### src/rtl/core_alu_reg.sv
// rtl/core_alu_reg.sv - 8-bit 6502-style ALU with clock-enabled result/flag register
// Combinational result and C/Z/V/N feed the core directly; the register keeps the last enabled copy.
module core_alu_reg (
    input  logic       I_clock,
    input  logic       I_reset,
    input  logic       I_enable,
    input  logic [3:0] I_control,
    input  logic [7:0] I_lhs,
    input  logic [7:0] I_rhs,
    input  logic       I_carry,
    input  logic       I_overflow,
    input  logic       I_sign,
    input  logic       I_zero,
    output logic [7:0] O_result,
    output logic       O_carry,
    output logic       O_overflow,
    output logic       O_sign,
    output logic       O_zero,
    output logic [7:0] O_q_result,
    output logic [3:0] O_q_flags
);

    localparam logic [3:0] OP_NOP  = 4'd0;
    localparam logic [3:0] OP_LOAD = 4'd1;
    localparam logic [3:0] OP_AND  = 4'd2;
    localparam logic [3:0] OP_ORA  = 4'd3;
    localparam logic [3:0] OP_EOR  = 4'd4;
    localparam logic [3:0] OP_ADC  = 4'd5;
    localparam logic [3:0] OP_SBC  = 4'd6;
    localparam logic [3:0] OP_CMP  = 4'd7;
    localparam logic [3:0] OP_ASL  = 4'd8;
    localparam logic [3:0] OP_LSR  = 4'd9;
    localparam logic [3:0] OP_ROL  = 4'd10;
    localparam logic [3:0] OP_ROR  = 4'd11;
    localparam logic [3:0] OP_INC  = 4'd12;
    localparam logic [3:0] OP_DEC  = 4'd13;
    localparam logic [3:0] OP_BIT  = 4'd14;
    localparam logic [3:0] OP_TRN  = 4'd15;

    logic [7:0] rhs_add;
    logic [8:0] sum9;
    logic [8:0] cmp9;
    logic [7:0] result;
    logic       carry;
    logic       overflow;
    logic       sign;
    logic       zero;
    logic       set_nz;

    logic [7:0] q_result_q;
    logic [7:0] q_result_d;
    logic [3:0] q_flags_q;
    logic [3:0] q_flags_d;

    // ADC and SBC share one adder: SBC adds the one's complement with C as the not-borrow
    always_comb begin
        rhs_add = (I_control == OP_SBC) ? ~I_rhs : I_rhs;
        sum9    = {1'b0, I_lhs} + {1'b0, rhs_add} + {8'd0, I_carry};
        cmp9    = {1'b0, I_lhs} + {1'b0, ~I_rhs} + 9'd1;
    end

    always_comb begin
        result   = I_lhs;
        carry    = I_carry;
        overflow = I_overflow;
        sign     = I_sign;
        zero     = I_zero;
        set_nz   = 1'b1;
        case (I_control)
            OP_NOP: begin
                set_nz = 1'b0;
            end
            OP_LOAD: result = I_rhs;
            OP_AND:  result = I_lhs & I_rhs;
            OP_ORA:  result = I_lhs | I_rhs;
            OP_EOR:  result = I_lhs ^ I_rhs;
            OP_ADC, OP_SBC: begin
                result   = sum9[7:0];
                carry    = sum9[8];
                overflow = (I_lhs[7] == rhs_add[7]) && (sum9[7] != I_lhs[7]);
            end
            OP_CMP: begin
                set_nz = 1'b0;
                carry  = cmp9[8];
                zero   = (cmp9[7:0] == 8'h00);
                sign   = cmp9[7];
            end
            OP_ASL: begin
                result = {I_lhs[6:0], 1'b0};
                carry  = I_lhs[7];
            end
            OP_LSR: begin
                result = {1'b0, I_lhs[7:1]};
                carry  = I_lhs[0];
            end
            OP_ROL: begin
                result = {I_lhs[6:0], I_carry};
                carry  = I_lhs[7];
            end
            OP_ROR: begin
                result = {I_carry, I_lhs[7:1]};
                carry  = I_lhs[0];
            end
            OP_INC: result = I_lhs + 8'd1;
            OP_DEC: result = I_lhs - 8'd1;
            OP_BIT: begin
                set_nz   = 1'b0;
                zero     = ((I_lhs & I_rhs) == 8'h00);
                sign     = I_rhs[7];
                overflow = I_rhs[6];
            end
            OP_TRN: result = I_rhs;
            default: set_nz = 1'b0;
        endcase
        if (set_nz) begin
            sign = result[7];
            zero = (result == 8'h00);
        end
    end

    assign O_result   = result;
    assign O_carry    = carry;
    assign O_overflow = overflow;
    assign O_sign     = sign;
    assign O_zero     = zero;

    always_comb begin
        q_result_d = q_result_q;
        q_flags_d  = q_flags_q;
        if (I_enable) begin
            q_result_d = result;
            q_flags_d  = {sign, overflow, zero, carry};
        end
    end

    always_ff @(posedge I_clock) begin
        if (!I_reset) begin
            q_result_q <= 8'h00;
            q_flags_q  <= 4'h0;
        end else begin
            q_result_q <= q_result_d;
            q_flags_q  <= q_flags_d;
        end
    end

    assign O_q_result = q_result_q;
    assign O_q_flags  = q_flags_q;

endmodule

### config.mk
export PLATFORM = asap7
export DESIGN_NAME = core_alu_reg
export DESIGN_NICKNAME = d
export VERILOG_FILES = /design/src/rtl/core_alu_reg.sv
export SDC_FILE = /design/constraint.sdc
export NUM_CORES = 1
export LEC_CHECK = 0
export ABC_AREA = 1
export BUFFER_PORTS_ARGS = -buffer_cell BUFx2_ASAP7_75t_R
export CORE_MARGIN = 2
export CORE_UTILIZATION = 55
export CORNER = BC
export CTS_CLUSTER_DIAMETER = 15
export DETAILED_ROUTE_END_ITERATION = 6
export GPL_TIMING_DRIVEN = 0
export HOLD_SLACK_MARGIN = 15.0
export PLACE_DENSITY = 0.84
export SYNTH_ARGS = -nofsm -noshare
export SYNTH_HDL_FRONTEND = slang
export SYNTH_SLANG_ARGS = --single-unit
### constraint.sdc
# times in ps, capacitances in fF
create_clock -name I_clock -period 1340 [get_ports I_clock]
set_clock_uncertainty 5 [all_clocks]
set_input_delay 335 -clock I_clock [delete_from_list [all_inputs] [get_ports I_clock]]
set_output_delay 335 -clock I_clock [all_outputs]
set_load 5 [all_outputs]
# After elaboration in Yosys (flattened, before gate mapping)
# Index checks and enable logic that the tools add are counted.
# Widths: inputs -> output; s select.
[word_totals]
inputBits = 27
out_inout_bits = 24
reg_bits = 12
[classes]
addsub = 6
eq_ne = 17
n_bitwise = 4
reduce_logical = 10
mux = 8
[ops]
columns = ["operator", "count"]
rows = [
  ["$pmux 8 s11", 1],
  ["$eq 4x4->1 const B", 8],
  ["$logic_not 8->1", 3],
  ["$add 8x8->9", 2],
  ["$eq 4x3->1 const B", 4],
  ["$add 9x1->9", 1],
  ["$add 9x1->9 const B", 1],
  ["$add 8x1->8 const B", 1],
  ["$and 8x8->8", 1],
  ["$eq 4x2->1 const B", 2],
  ["$mux 8", 1],
  ["$not 8->8", 1],
  ["$or 8x8->8", 1],
  ["$reduce_or 2->1", 4],
  ["$sub 8x1->8 const B", 1],
  ["$xor 8x8->8", 1],
  ["$pmux 1 s2", 3],
  ["$eq 4x1->1 const B", 1],
  ["$logic_not 4->1", 1],
  ["$pmux 1 s4", 1],
  ["$reduce_or 3->1", 1],
  ["$mux 1", 2],
  ["$eq 1x1->1", 1],
  ["$logic_and 1x1->1", 1],
  ["$ne 1x1->1", 1],
]

# Longest topological paths before layout
# Gate-level depths: netlist (run 1).
[logic_depth]
ltp_word = 7
ltp_mapped = 17

# Least setup slack after synthesis (run 1)
# No wires, ideal clock.
[synth_timing]
path_type = "input -> output"
from = "input port I_control[3]"
to = "output port O_zero"
arrival_time_ps = 608.9
n_path_buf = 1
required_time_ps = 1000.0
cell_stages = 17
path_slack_ps = 391.1
path_cell_list = "BUFx6f INVx4 NAND2x2 NOR2x2 XOR2x2 FAx1 OR2x2 AOI21x1 OAI21x1 OR2x2 NAND2x1 AOI21x1 NOR2x1 NAND2x1 NOR2x1 AOI21x1 INVx2"
[synth_via]
elab_chain_cells = 7
[synth_rtl]
columns = ["item", "line", "rtl"]
rows = [
  ["start: declaration", "7", "input logic [3:0] I_control,"],
  ["$eq 4x3->1", "57, 69", ""],
  ["$mux 8", "57", "rhs_add = (I_control == OP_SBC) ? ~I_rhs : I_rhs;"],
  ["$add 8x8->9", "58", "sum9 = {1'b0, I_lhs} + {1'b0, rhs_add} + {8'd0, I_carry};"],
  ["$add 9x1->9", "58", ""],
  ["$pmux 8 s11 (*)", "69", "case (I_control)"],
  ["via O_result[3]", "14", "output logic [7:0] O_result,"],
  ["$logic_not 8->1 (*)", "117", "zero = (result == 8'h00);"],
  ["$mux 1 (*)", "115", "if (set_nz) begin"],
  ["end: declaration", "18", "output logic O_zero,"],
]
# Mark *: on every way through the listed nets, which the timed path passes. The rest lies on a longest branch.

# Worst setup path after layout (run 1)
[layout_timing]
from = "input port I_lhs[1]"
to = "output port O_zero"
[layout_via]
elab_chain_cells = 5
[layout_rtl]
columns = ["item", "line", "rtl"]
rows = [
  ["start: declaration", "8", "input logic [7:0] I_lhs,"],
  ["$add 8x8->9 (on tied branches)", "58, 59", ""],
  ["$add 9x1->9 (on tied branches)", "58, 59", ""],
  ["$pmux 8 s11 or $logic_not 8->1 (tied branches)", "69, 85", ""],
  ["$logic_not 8->1 or $pmux 1 s2 (tied branches)", "117, 69", ""],
  ["$mux 1 (*)", "115", ""],
]
# Mark *: on every way between the ends. The rest lies on a longest branch, timed or not.

==> results.py, run 1 <==
metrics = {
    "placement": {
        "gp_congestion": 0.566,
        "dpl.hpwl_um": 885,
        "dp_cells": 519,
        "io_buffers": 40,
        "detailedPlace.worstSlack_ps": 344,
    },
    "cells_and_area": {
        "drive_gt1_share_pct": 34.7,
        "final_cell_mix": "INVx1 (69), BUFx2 (56), NAND2x1 (52)",
        "n_antenna_cell": 0,
        "final_common_cell": "INVx1",
        "layout-area-overhead-vs-synth_pct": 11.6,
        "fin_cells": 522,
        "post-route-util_pct": 63.4,
        "nNetsFinal": 494,
    },
    "global_routing": {
        "grt_pass1_wl_um": 1670,
        "track_usage_pct": 7.59,
        "use_m3_pct": 16.3,
        "grtUsagem2_pct": 16.2,
        "grt_pass1_vias": 3430,
        "top_usage_layer": "M3",
        "grt_max_degree": 11,
        "use_m4_pct": 2.38,
        "overflow": 0,
    },
    "worst_setup_path": {
        "worstSetupPathType": "in2out",
        "worstPathCellList": "BUFx2, BUFx2, INVx1, MAJx2, FAx1, FAx1, INVx1, FAx1, FAx1, NOR2x1, AND3x1, AND5x1, OAI21x1, INVx1, AOI21x1, INVx2, BUFx2",
        "critPathSlowestCell": "FAx1",
        "cp_data_arrival_time_ps": 656,
        "start_kind": "primary input",
        "path_common_cell": "FAx1",
        "r2r_slack_ps": 1252,
        "cp_data_required_time_ps": 1000,
        "endpoint_kind": "output port",
        "critPathMaxFanout": 9,
        "slowest_delay_ps": 47,
    },
    "sta": {
        "final.setup.worst_slack_ps": 344,
        "clock.fmax_ghz": 1.00,
        "period_needed_ps": 996,
        "slew_headroom_pct": 81.5,
        "grt_setup_unrepaired": "no",
        "drv_slew": 0,
        "tightest_slew_ps": 59.3,
        "fin_tns_setup_ps": 0,
        "min_period_over_period_pct": 74.4,
        "finalHoldViolCount": 0,
        "setup_viol": 0,
    },
    "clocking": {
        "ctsResizeCount": 0,
        "clock_path_buffers": 2,
        "htree_levels": 1,
        "clk_latency_ps": 29,
        "cts_tree": "built",
        "cts_root_buffer": "BUFx2",
        "clkTransAtPathRegs_ps": 15,
        "cts-hold-fix-buffers": 0,
        "cts_buffers": 3,
        "cts.sinks": 12,
        "postCtsSetupRepairBufs": 0,
    },
    "drt": {
        "drt_wl_total_um": 1030,
        "first_pass_iters": 4,
        "wl_per_cell_um": 1.97,
        "drtIter0Drc": 92,
        "via_per_inst": 6.78,
        "drc": 0,
        "drtAntennaViolNets": 0,
        "vias": 3537,
    },
    "yosys": {
        "synth_area_leaders": "NAND2x1 (11%), AOI21x1 (10%), DFFHQNx1 (8.1%), OA21x2 (7.1%), INVx1 (7.0%)",
        "yosys_register_bits": 12,
        "syn-cell-area_um2": 43.2,
        "yosysTopAreaCellShare_pct": 10.5,
        "synth_cell_types": 37,
        "synthCells": 415,
        "yosys.area.top_type": "NAND2x1",
        "postSynthAreaPerCell_um2": 0.104,
        "ys_warn_count": 1,
        "syn-num-nets": 449,
        "ys_seq_area_share_pct": 8.10,
    },
    "floorplan": {
        "num_rows": 32,
        "die_area_um2": 165,
        "die_w_um": 12.9,
        "die_h_um": 12.9,
        "start_util_pct": 56.8,
        "fp.coreArea_um2": 76.0,
        "pin_count": 51,
    },
    "worst_hold_path": {
        "hold_class": "reg2reg",
    },
    "power_and_ir_drop": {
        "ir_drop_mv": 0.626,
        "leakage_nw": 30.2,
        "p_per_area_nw_per_um2": 1690,
        "total_power_w": 0.0000814,
    },
    "run_status": {
        "outcome": "completed",
    },
    "flow_run": {
        "maxCapViolations": 0,
    },
}
-- cell usage after synthesis --
library cell,instances
AND2x2,19
AND3x1,7
AND4x1,2
AND5x1,1
AO21x1,20
AO22x1,2
AO32x1,5
AOI211x1,3
AOI21x1,37
AOI221x1,3
AOI22x1,2
BUFx2,13
BUFx3,3
BUFx6f,4
DFFHQNx1,12
FAx1,7
INVx1,69
INVx2,5
INVx4,2
INVx5,2
MAJx2,2
NAND2x1,52
NAND2x2,7
NAND3x1,12
NOR2x1,30
NOR2x2,7
NOR3x1,3
OA211x2,2
OA21x2,30
OA22x2,1
OAI21x1,24
OAI22x1,2
OR2x2,3
OR3x1,1
OR4x1,5
XNOR2x2,6
XOR2x2,10
-- cells by family after synthesis --
| kind of cell | synth area share [%] |
|---|---|
| flops | 8.10 |
| fa+ha+maj | 3.92 |
| simple gates | 34.9 |
| buf+inv | 12.7 |
| xor+xnor | 5.94 |
| compound gates | 34.4 |
-- through the flow --
step | area [um2] | hold WS, ps
floorplan | 43.2 | 39.0
global placement | 48.0 | 40.3
detailed placement | 48.0 | 41.6
CTS | 48.2 | 41.7
global route | 48.2 | 43.2
finish | 48.2 | 41.7
-- registers in the layout, summed over array words and instances, names as in the netlist --
signal      cells
O_q_result      8
O_q_flags       4
-- report_power, final --
part           internal, W   total [W]  switching, W
clock network   0.00000302  0.00000710    0.00000408
logic            0.0000226   0.0000590     0.0000364
registers        0.0000150   0.0000153   0.000000360
total            0.0000406   0.0000814     0.0000408
-- worst paths after layout --
kind	start	to	cells past startpoint
setup / recovery	I_lhs[1]	O_zero	17
hold / removal	O_q_flags[0]$_SDFFE_PN0P_	O_q_flags[0]$_SDFFE_PN0P_	2
setup reg to reg	O_q_result[0]$_SDFFE_PN0P_	O_q_result[0]$_SDFFE_PN0P_	3
hold reg to reg	O_q_flags[0]$_SDFFE_PN0P_	O_q_flags[0]$_SDFFE_PN0P_	2
-- routing by layer --
metal / routed length, um / vias to the layer above
M1: - / 1420
M2: 348 / 1863
M3: 517 / 232
M4: 130 / 22
M5: 30 / 0
M6: 0 / 0
M7: 0 / -
-- critical path: cells and delay by family --
kind            cells  cell delay (ps)
buf+inv             7              107
compound gates      2               19
fa+ha+maj           5              130
simple gates        3               62
-- final cells by class --
class / count / area (um2)
flip-flops and latches: 12 / 3.50
fillers: 440 / 27.9
clock buffers: 3 / 0.219
multi-input cells: 305 / 34.2
repair buffers: 40 / 2.92
well taps: 64 / 1.87
plain buffers: 20 / 1.79
inverters: 78 / 3.69
(Power assumes the default switching activity.)
==> run 2, diff against run 1 <==
CORE_UTILIZATION = 53   (was 55)
clock period = 910 ps   (was 1340 ps; I/O delays follow)
==> results.py, run 2 (synthesis gave the netlist of run 1 again) <==
metrics = {
    "power_and_ir_drop": {
        "intPower_w": 0.0000598,
        "total_power_w": 0.000120,
        "leakage_nw": 30.2,
        "p_per_area_nw_per_um2": 2490,
        "switching_power_w": 0.0000604,
        "ir_drop_mv": 0.876,
        "seqPwrFrac_pct": 18.8,
        "p_sw_share_pct": 50.2,
        "pwr-share-comb_pct": 72.4,
        "pwr-share-clk_pct": 8.8,
    },
    "worst_setup_path": {
        "endpoint_kind": "output port",
        "worstReg2RegEnd": "O_q_flags[2]$_SDFFE_PN0P_",
        "worstSetupPathType": "in2out",
        "critPathMaxFanout": 9,
        "cp_data_required_time_ps": 678,
        "r2r_slack_ps": 821,
        "worstPathCellList": "BUFx2, BUFx2, INVx1, MAJx2, FAx1, FAx1, INVx1, FAx1, FAx1, NOR2x1, AND3x1, AND5x1, OAI21x1, INVx1, AOI21x1, INVx2, BUFx2",
        "crit_buf_inv": 7,
        "start_kind": "primary input",
        "cp.depth": 17,
        "cp_data_arrival_time_ps": 556,
        "reg2reg_depth": 3,
        "crit_family": "adder cells",
        "critPathSlowestCell": "FAx1",
        "slowest_delay_ps": 48,
        "path_common_cell": "FAx1",
        "r2r-start": "O_q_flags[2]$_SDFFE_PN0P_",
    },
    "cells_and_area": {
        "num-fill-cells": 447,
        "final_common_cell": "INVx1",
        "n_antenna_cell": 0,
        "final_cell_mix": "INVx1 (69), BUFx2 (56), NAND2x1 (52)",
        "layout-area-overhead-vs-synth_pct": 11.6,
        "drive_gt1_share_pct": 34.7,
        "largest_reg_flops": 8,
        "nNetsFinal": 494,
    },
    "floorplan": {
        "start_util_pct": 55.8,
        "fp.coreArea_um2": 77.4,
        "num_rows": 32,
        "die_w_um": 13.0,
        "pin_count": 51,
        "die_h_um": 13.0,
        "die_area_um2": 170,
    },
    "drt": {
        "drt_wl_total_um": 1040,
        "drt-m2-wl_um": 351,
        "routed.top_layer": "M5",
        "wl_per_cell_um": 1.99,
        "drtIter0Drc": 67,
        "wl_m4_um": 131,
        "via_per_inst": 6.87,
        "wl_m3_um": 513,
        "drtAntennaViolNets": 0,
        "drc": 0,
        "first_pass_iters": 3,
        "vias": 3588,
    },
    "sta": {
        "slew_headroom_pct": 81.5,
        "holdWs_ps": 40.4,
        "setup_viol": 0,
        "min_period_over_period_pct": 86.7,
        "period_needed_ps": 789,
        "fin_tns_setup_ps": 0,
        "clock.fmax_ghz": 1.27,
        "tightest_slew_ps": 59.3,
        "finalHoldViolCount": 0,
        "drv_slew": 0,
        "grt_setup_unrepaired": "no",
    },
    "placement": {
        "dpl.hpwl_um": 891,
        "io_buffers": 40,
        "gp_congestion": 0.559,
    },
    "clocking": {
        "cts_root_buffer": "BUFx2",
        "cts.sinks": 12,
        "clk_latency_ps": 30,
        "postCtsSetupRepairBufs": 0,
        "htree_levels": 1,
        "cts-hold-fix-buffers": 0,
        "clkTransAtPathRegs_ps": 15,
        "cts_buffers": 3,
        "ctsResizeCount": 0,
        "clock_path_buffers": 2,
        "cts_tree": "built",
    },
    "flow_run": {
        "maxCapViolations": 0,
    },
    "worst_hold_path": {
        "hold_class": "reg2reg",
        "hold_path_startpoint": "O_q_flags[0]$_SDFFE_PN0P_",
        "worstHoldPathCells": 2,
        "holdPathEnd": "O_q_flags[0]$_SDFFE_PN0P_",
    },
    "global_routing": {
        "grt_pass1_wl_um": 1630,
        "grt_pass1_vias": 3396,
        "track_usage_pct": 7.31,
        "overflow": 0,
        "grt_max_degree": 11,
    },
    "run_status": {
        "outcome": "completed",
    },
}
==> run 2: cell counts in the layout (fill, tap and decap cells not counted) <==
No cell type changed its count.
==> run 2: how the worst max path moves through the flow <==
stage                       startpoint  endpoint
after floorplan           I_control[3]    O_zero
after global placement        I_lhs[1]    O_zero
after detailed placement      I_lhs[1]    O_zero
after CTS                     I_lhs[1]    O_zero
after global routing          I_lhs[1]    O_zero
final                         I_lhs[1]    O_zero
==> run 2: power by group through the flow <==
stage	registers, W	logic (W)	clock network, W
finish	0.0000226	0.0000870	0.0000106
global route	0.0000226	0.0000904	0.0000112
CTS	0.0000226	0.0000870	0.0000106
detailed placement	0.0000232	0.0000869	0
global placement	0.0000232	0.0000858	0
floorplan	0.0000231	0.0000721	0
==> run 2: worst min-delay path, cell delays in order (launching register included) <==
cell      delay (ps)
DFFHQNx1          37
AO21x1            15
AOI21x1            5
==> run 2: layout make-up <==
class                      count  area, um2  area share [%]
tap                           64       1.87            3.87
buffer                        20       1.79            3.72
multi-input combinational    305       34.2            71.0
inverter                      78       3.69            7.66
timing repair buffer          40       2.92            6.05
sequential                    12       3.50            7.26
clock buffer                   3      0.219           0.454
==> run 2: per-stage QoR <==
stage	cells	instance area (um2)	setup WS, ps	util, %
final	522	48.2	121	62.2
after global routing	522	48.2	114	62.2
after CTS	522	48.2	123	62.2
after detailed placement	519	48.0	123	61.9
after global placement	519	48.0	129	61.9
after floorplan	415	43.2	176	-
==> run 2: metal layers <==
| layer | GRT usage [%] | vias up |
|---|---|---|
| M1 | - | 1420 |
| M2 | 16.0 | 1885 |
| M3 | 15.4 | 245 |
| M4 | 1.83 | 38 |
| M5 | 2.05 | 0 |
| M6 | 0 | 0 |
| M7 | 0 | - |
==> run 3, diff against run 2 <==
CORE_UTILIZATION = 55   (was 53)
MAX_ROUTING_LAYER = M5   (was unset)
clock period = 735 ps   (was 910 ps; I/O delays follow)
==> results.py, run 3 (synthesis gave the netlist of run 1 again) <==
metrics = {
    "run_status": {
        "outcome": "completed",
    },
    "cells_and_area": {
        "drive_gt1_share_pct": 34.7,
        "nNetsFinal": 494,
        "num-fill-cells": 440,
        "final_cell_mix": "INVx1 (69), BUFx2 (56), NAND2x1 (52)",
        "fin_cells": 522,
        "layout-area-overhead-vs-synth_pct": 11.6,
        "final_common_cell": "INVx1",
        "n_antenna_cell": 0,
        "largest_reg_flops": 8,
        "stdcell_area_um2": 48.2,
    },
    "worst_setup_path": {
        "crit_family": "adder cells",
        "worstPathCellList": "BUFx2, BUFx2, INVx1, MAJx2, FAx1, FAx1, INVx1, FAx1, FAx1, NOR2x1, AND3x1, AND5x1, OAI21x1, INVx1, AOI21x1, INVx2, BUFx2",
        "critPathSlowestCell": "FAx1",
        "crit_buf_inv": 7,
        "cp_data_required_time_ps": 546,
        "worstSetupPathType": "in2out",
        "cp_data_arrival_time_ps": 507,
        "path_common_cell": "FAx1",
        "slowest_delay_ps": 47,
        "endpoint_kind": "output port",
        "start_kind": "primary input",
        "critPathMaxFanout": 9,
    },
    "drt": {
        "via_per_inst": 6.82,
        "drtIter0Drc": 95,
        "wl_m4_um": 131,
        "vias": 3558,
        "drtAntennaViolNets": 0,
        "drc": 0,
        "wl_per_cell_um": 1.96,
        "first_pass_iters": 4,
        "wl_m3_um": 515,
        "drt_wl_total_um": 1030,
        "drt-m2-wl_um": 343,
    },
    "floorplan": {
        "die_w_um": 12.9,
        "die_area_um2": 165,
        "start_util_pct": 56.8,
        "fp.coreArea_um2": 76.0,
        "die_h_um": 12.9,
        "pin_count": 51,
        "num_rows": 32,
    },
    "clocking": {
        "clk_latency_ps": 29,
        "cts_tree": "built",
        "cts-hold-fix-buffers": 0,
        "cts.sinks": 12,
        "clkTransAtPathRegs_ps": 15,
        "cts_buffers": 3,
        "clock_path_buffers": 2,
        "ctsResizeCount": 0,
        "postCtsSetupRepairBufs": 0,
        "htree_levels": 1,
        "cts_root_buffer": "BUFx2",
    },
    "global_routing": {
        "overflow": 0,
        "grt_pass1_vias": 3467,
        "track_usage_pct": 9.87,
        "grt_max_degree": 11,
        "grt_pass1_wl_um": 1650,
    },
    "sta": {
        "tightest_slew_ps": 58.3,
        "finalHoldViolCount": 0,
        "drv_slew": 0,
        "min_period_over_period_pct": 94.6,
        "period_needed_ps": 695,
        "setup_viol": 0,
        "clock.fmax_ghz": 1.44,
        "fin_tns_setup_ps": 0,
        "grt_setup_unrepaired": "no",
        "slew_headroom_pct": 81.8,
    },
    "worst_hold_path": {
        "hold_class": "reg2reg",
    },
    "power_and_ir_drop": {
        "leakage_nw": 30.2,
        "ir_drop_mv": 1.14,
        "p_per_area_nw_per_um2": 3080,
    },
    "placement": {
        "place_area_um2": 48.0,
        "gp_congestion": 0.629,
        "io_buffers": 40,
        "dp_cells": 519,
        "dpl.hpwl_um": 885,
    },
    "flow_run": {
        "maxCapViolations": 0,
    },
}
-- run 3: cell counts in the layout (fill, tap and decap cells not counted) --
Identical to the previous run, type by type.
-- run 3: path summary, 6_finish.rpt --
kind | slack [ps] | start | cells after the start | endpoint
worst max register to register | 647 | O_q_result[0]$_SDFFE_PN0P_ | 3 | O_q_result[0]$_SDFFE_PN0P_
worst min-delay path | 42 | O_q_flags[0]$_SDFFE_PN0P_ | 2 | O_q_flags[0]$_SDFFE_PN0P_
worst min register to register | 42 | O_q_flags[0]$_SDFFE_PN0P_ | 2 | O_q_flags[0]$_SDFFE_PN0P_
worst max-delay path | 40 | I_lhs[1] | 17 | O_zero
-- run 3: layout make-up --
| class | instances | area [um2] | share of cell area [%] |
|---|---|---|---|
| buffer | 20 | 1.79 | 3.72 |
| multi-input combinational | 305 | 34.2 | 71.0 |
| sequential | 12 | 3.50 | 7.26 |
| tap | 64 | 1.87 | 3.87 |
| timing repair buffer | 40 | 2.92 | 6.05 |
| clock buffer | 3 | 0.219 | 0.454 |
| inverter | 78 | 3.69 | 7.66 |
-- run 3: metrics by stage --
step	total power (W)	hold slack [ps]	worst slack, ps	util [%]
after global placement	0.000135	40.3	45.2	63.1
after CTS	0.000149	41.7	41.0	63.4
after floorplan	0.000118	39.0	88.6	-
after global routing	0.000154	43.2	28.9	63.4
final	0.000149	41.6	39.5	63.4
after detailed placement	0.000136	41.6	41.7	63.1
-- run 3: metal layers --
| metal | track usage, % | share of wire, % | up-vias |
|---|---|---|---|
| M2 | 16.1 | 33 | 1883 |
| M3 | 16.2 | 50 | 227 |
| M7 | - | 0 | - |
| M5 | 1.72 | 3.2 | 0 |
| M1 | - | - | 1420 |
| M4 | 2.57 | 13 | 28 |
| M6 | - | 0 | 0 |
-- run 3: power breakdown --
part           internal, W  switching (W)
Sequential       0.0000273    0.000000657
Clock           0.00000552     0.00000744
Combinational    0.0000413      0.0000663
Total            0.0000741      0.0000744
-- run 3: worst reg2reg max path, stage by stage, from the launching register on --
cell      delay [ps]
DFFHQNx1          35
INVx1             10
OA21x2            17
OA21x2            15
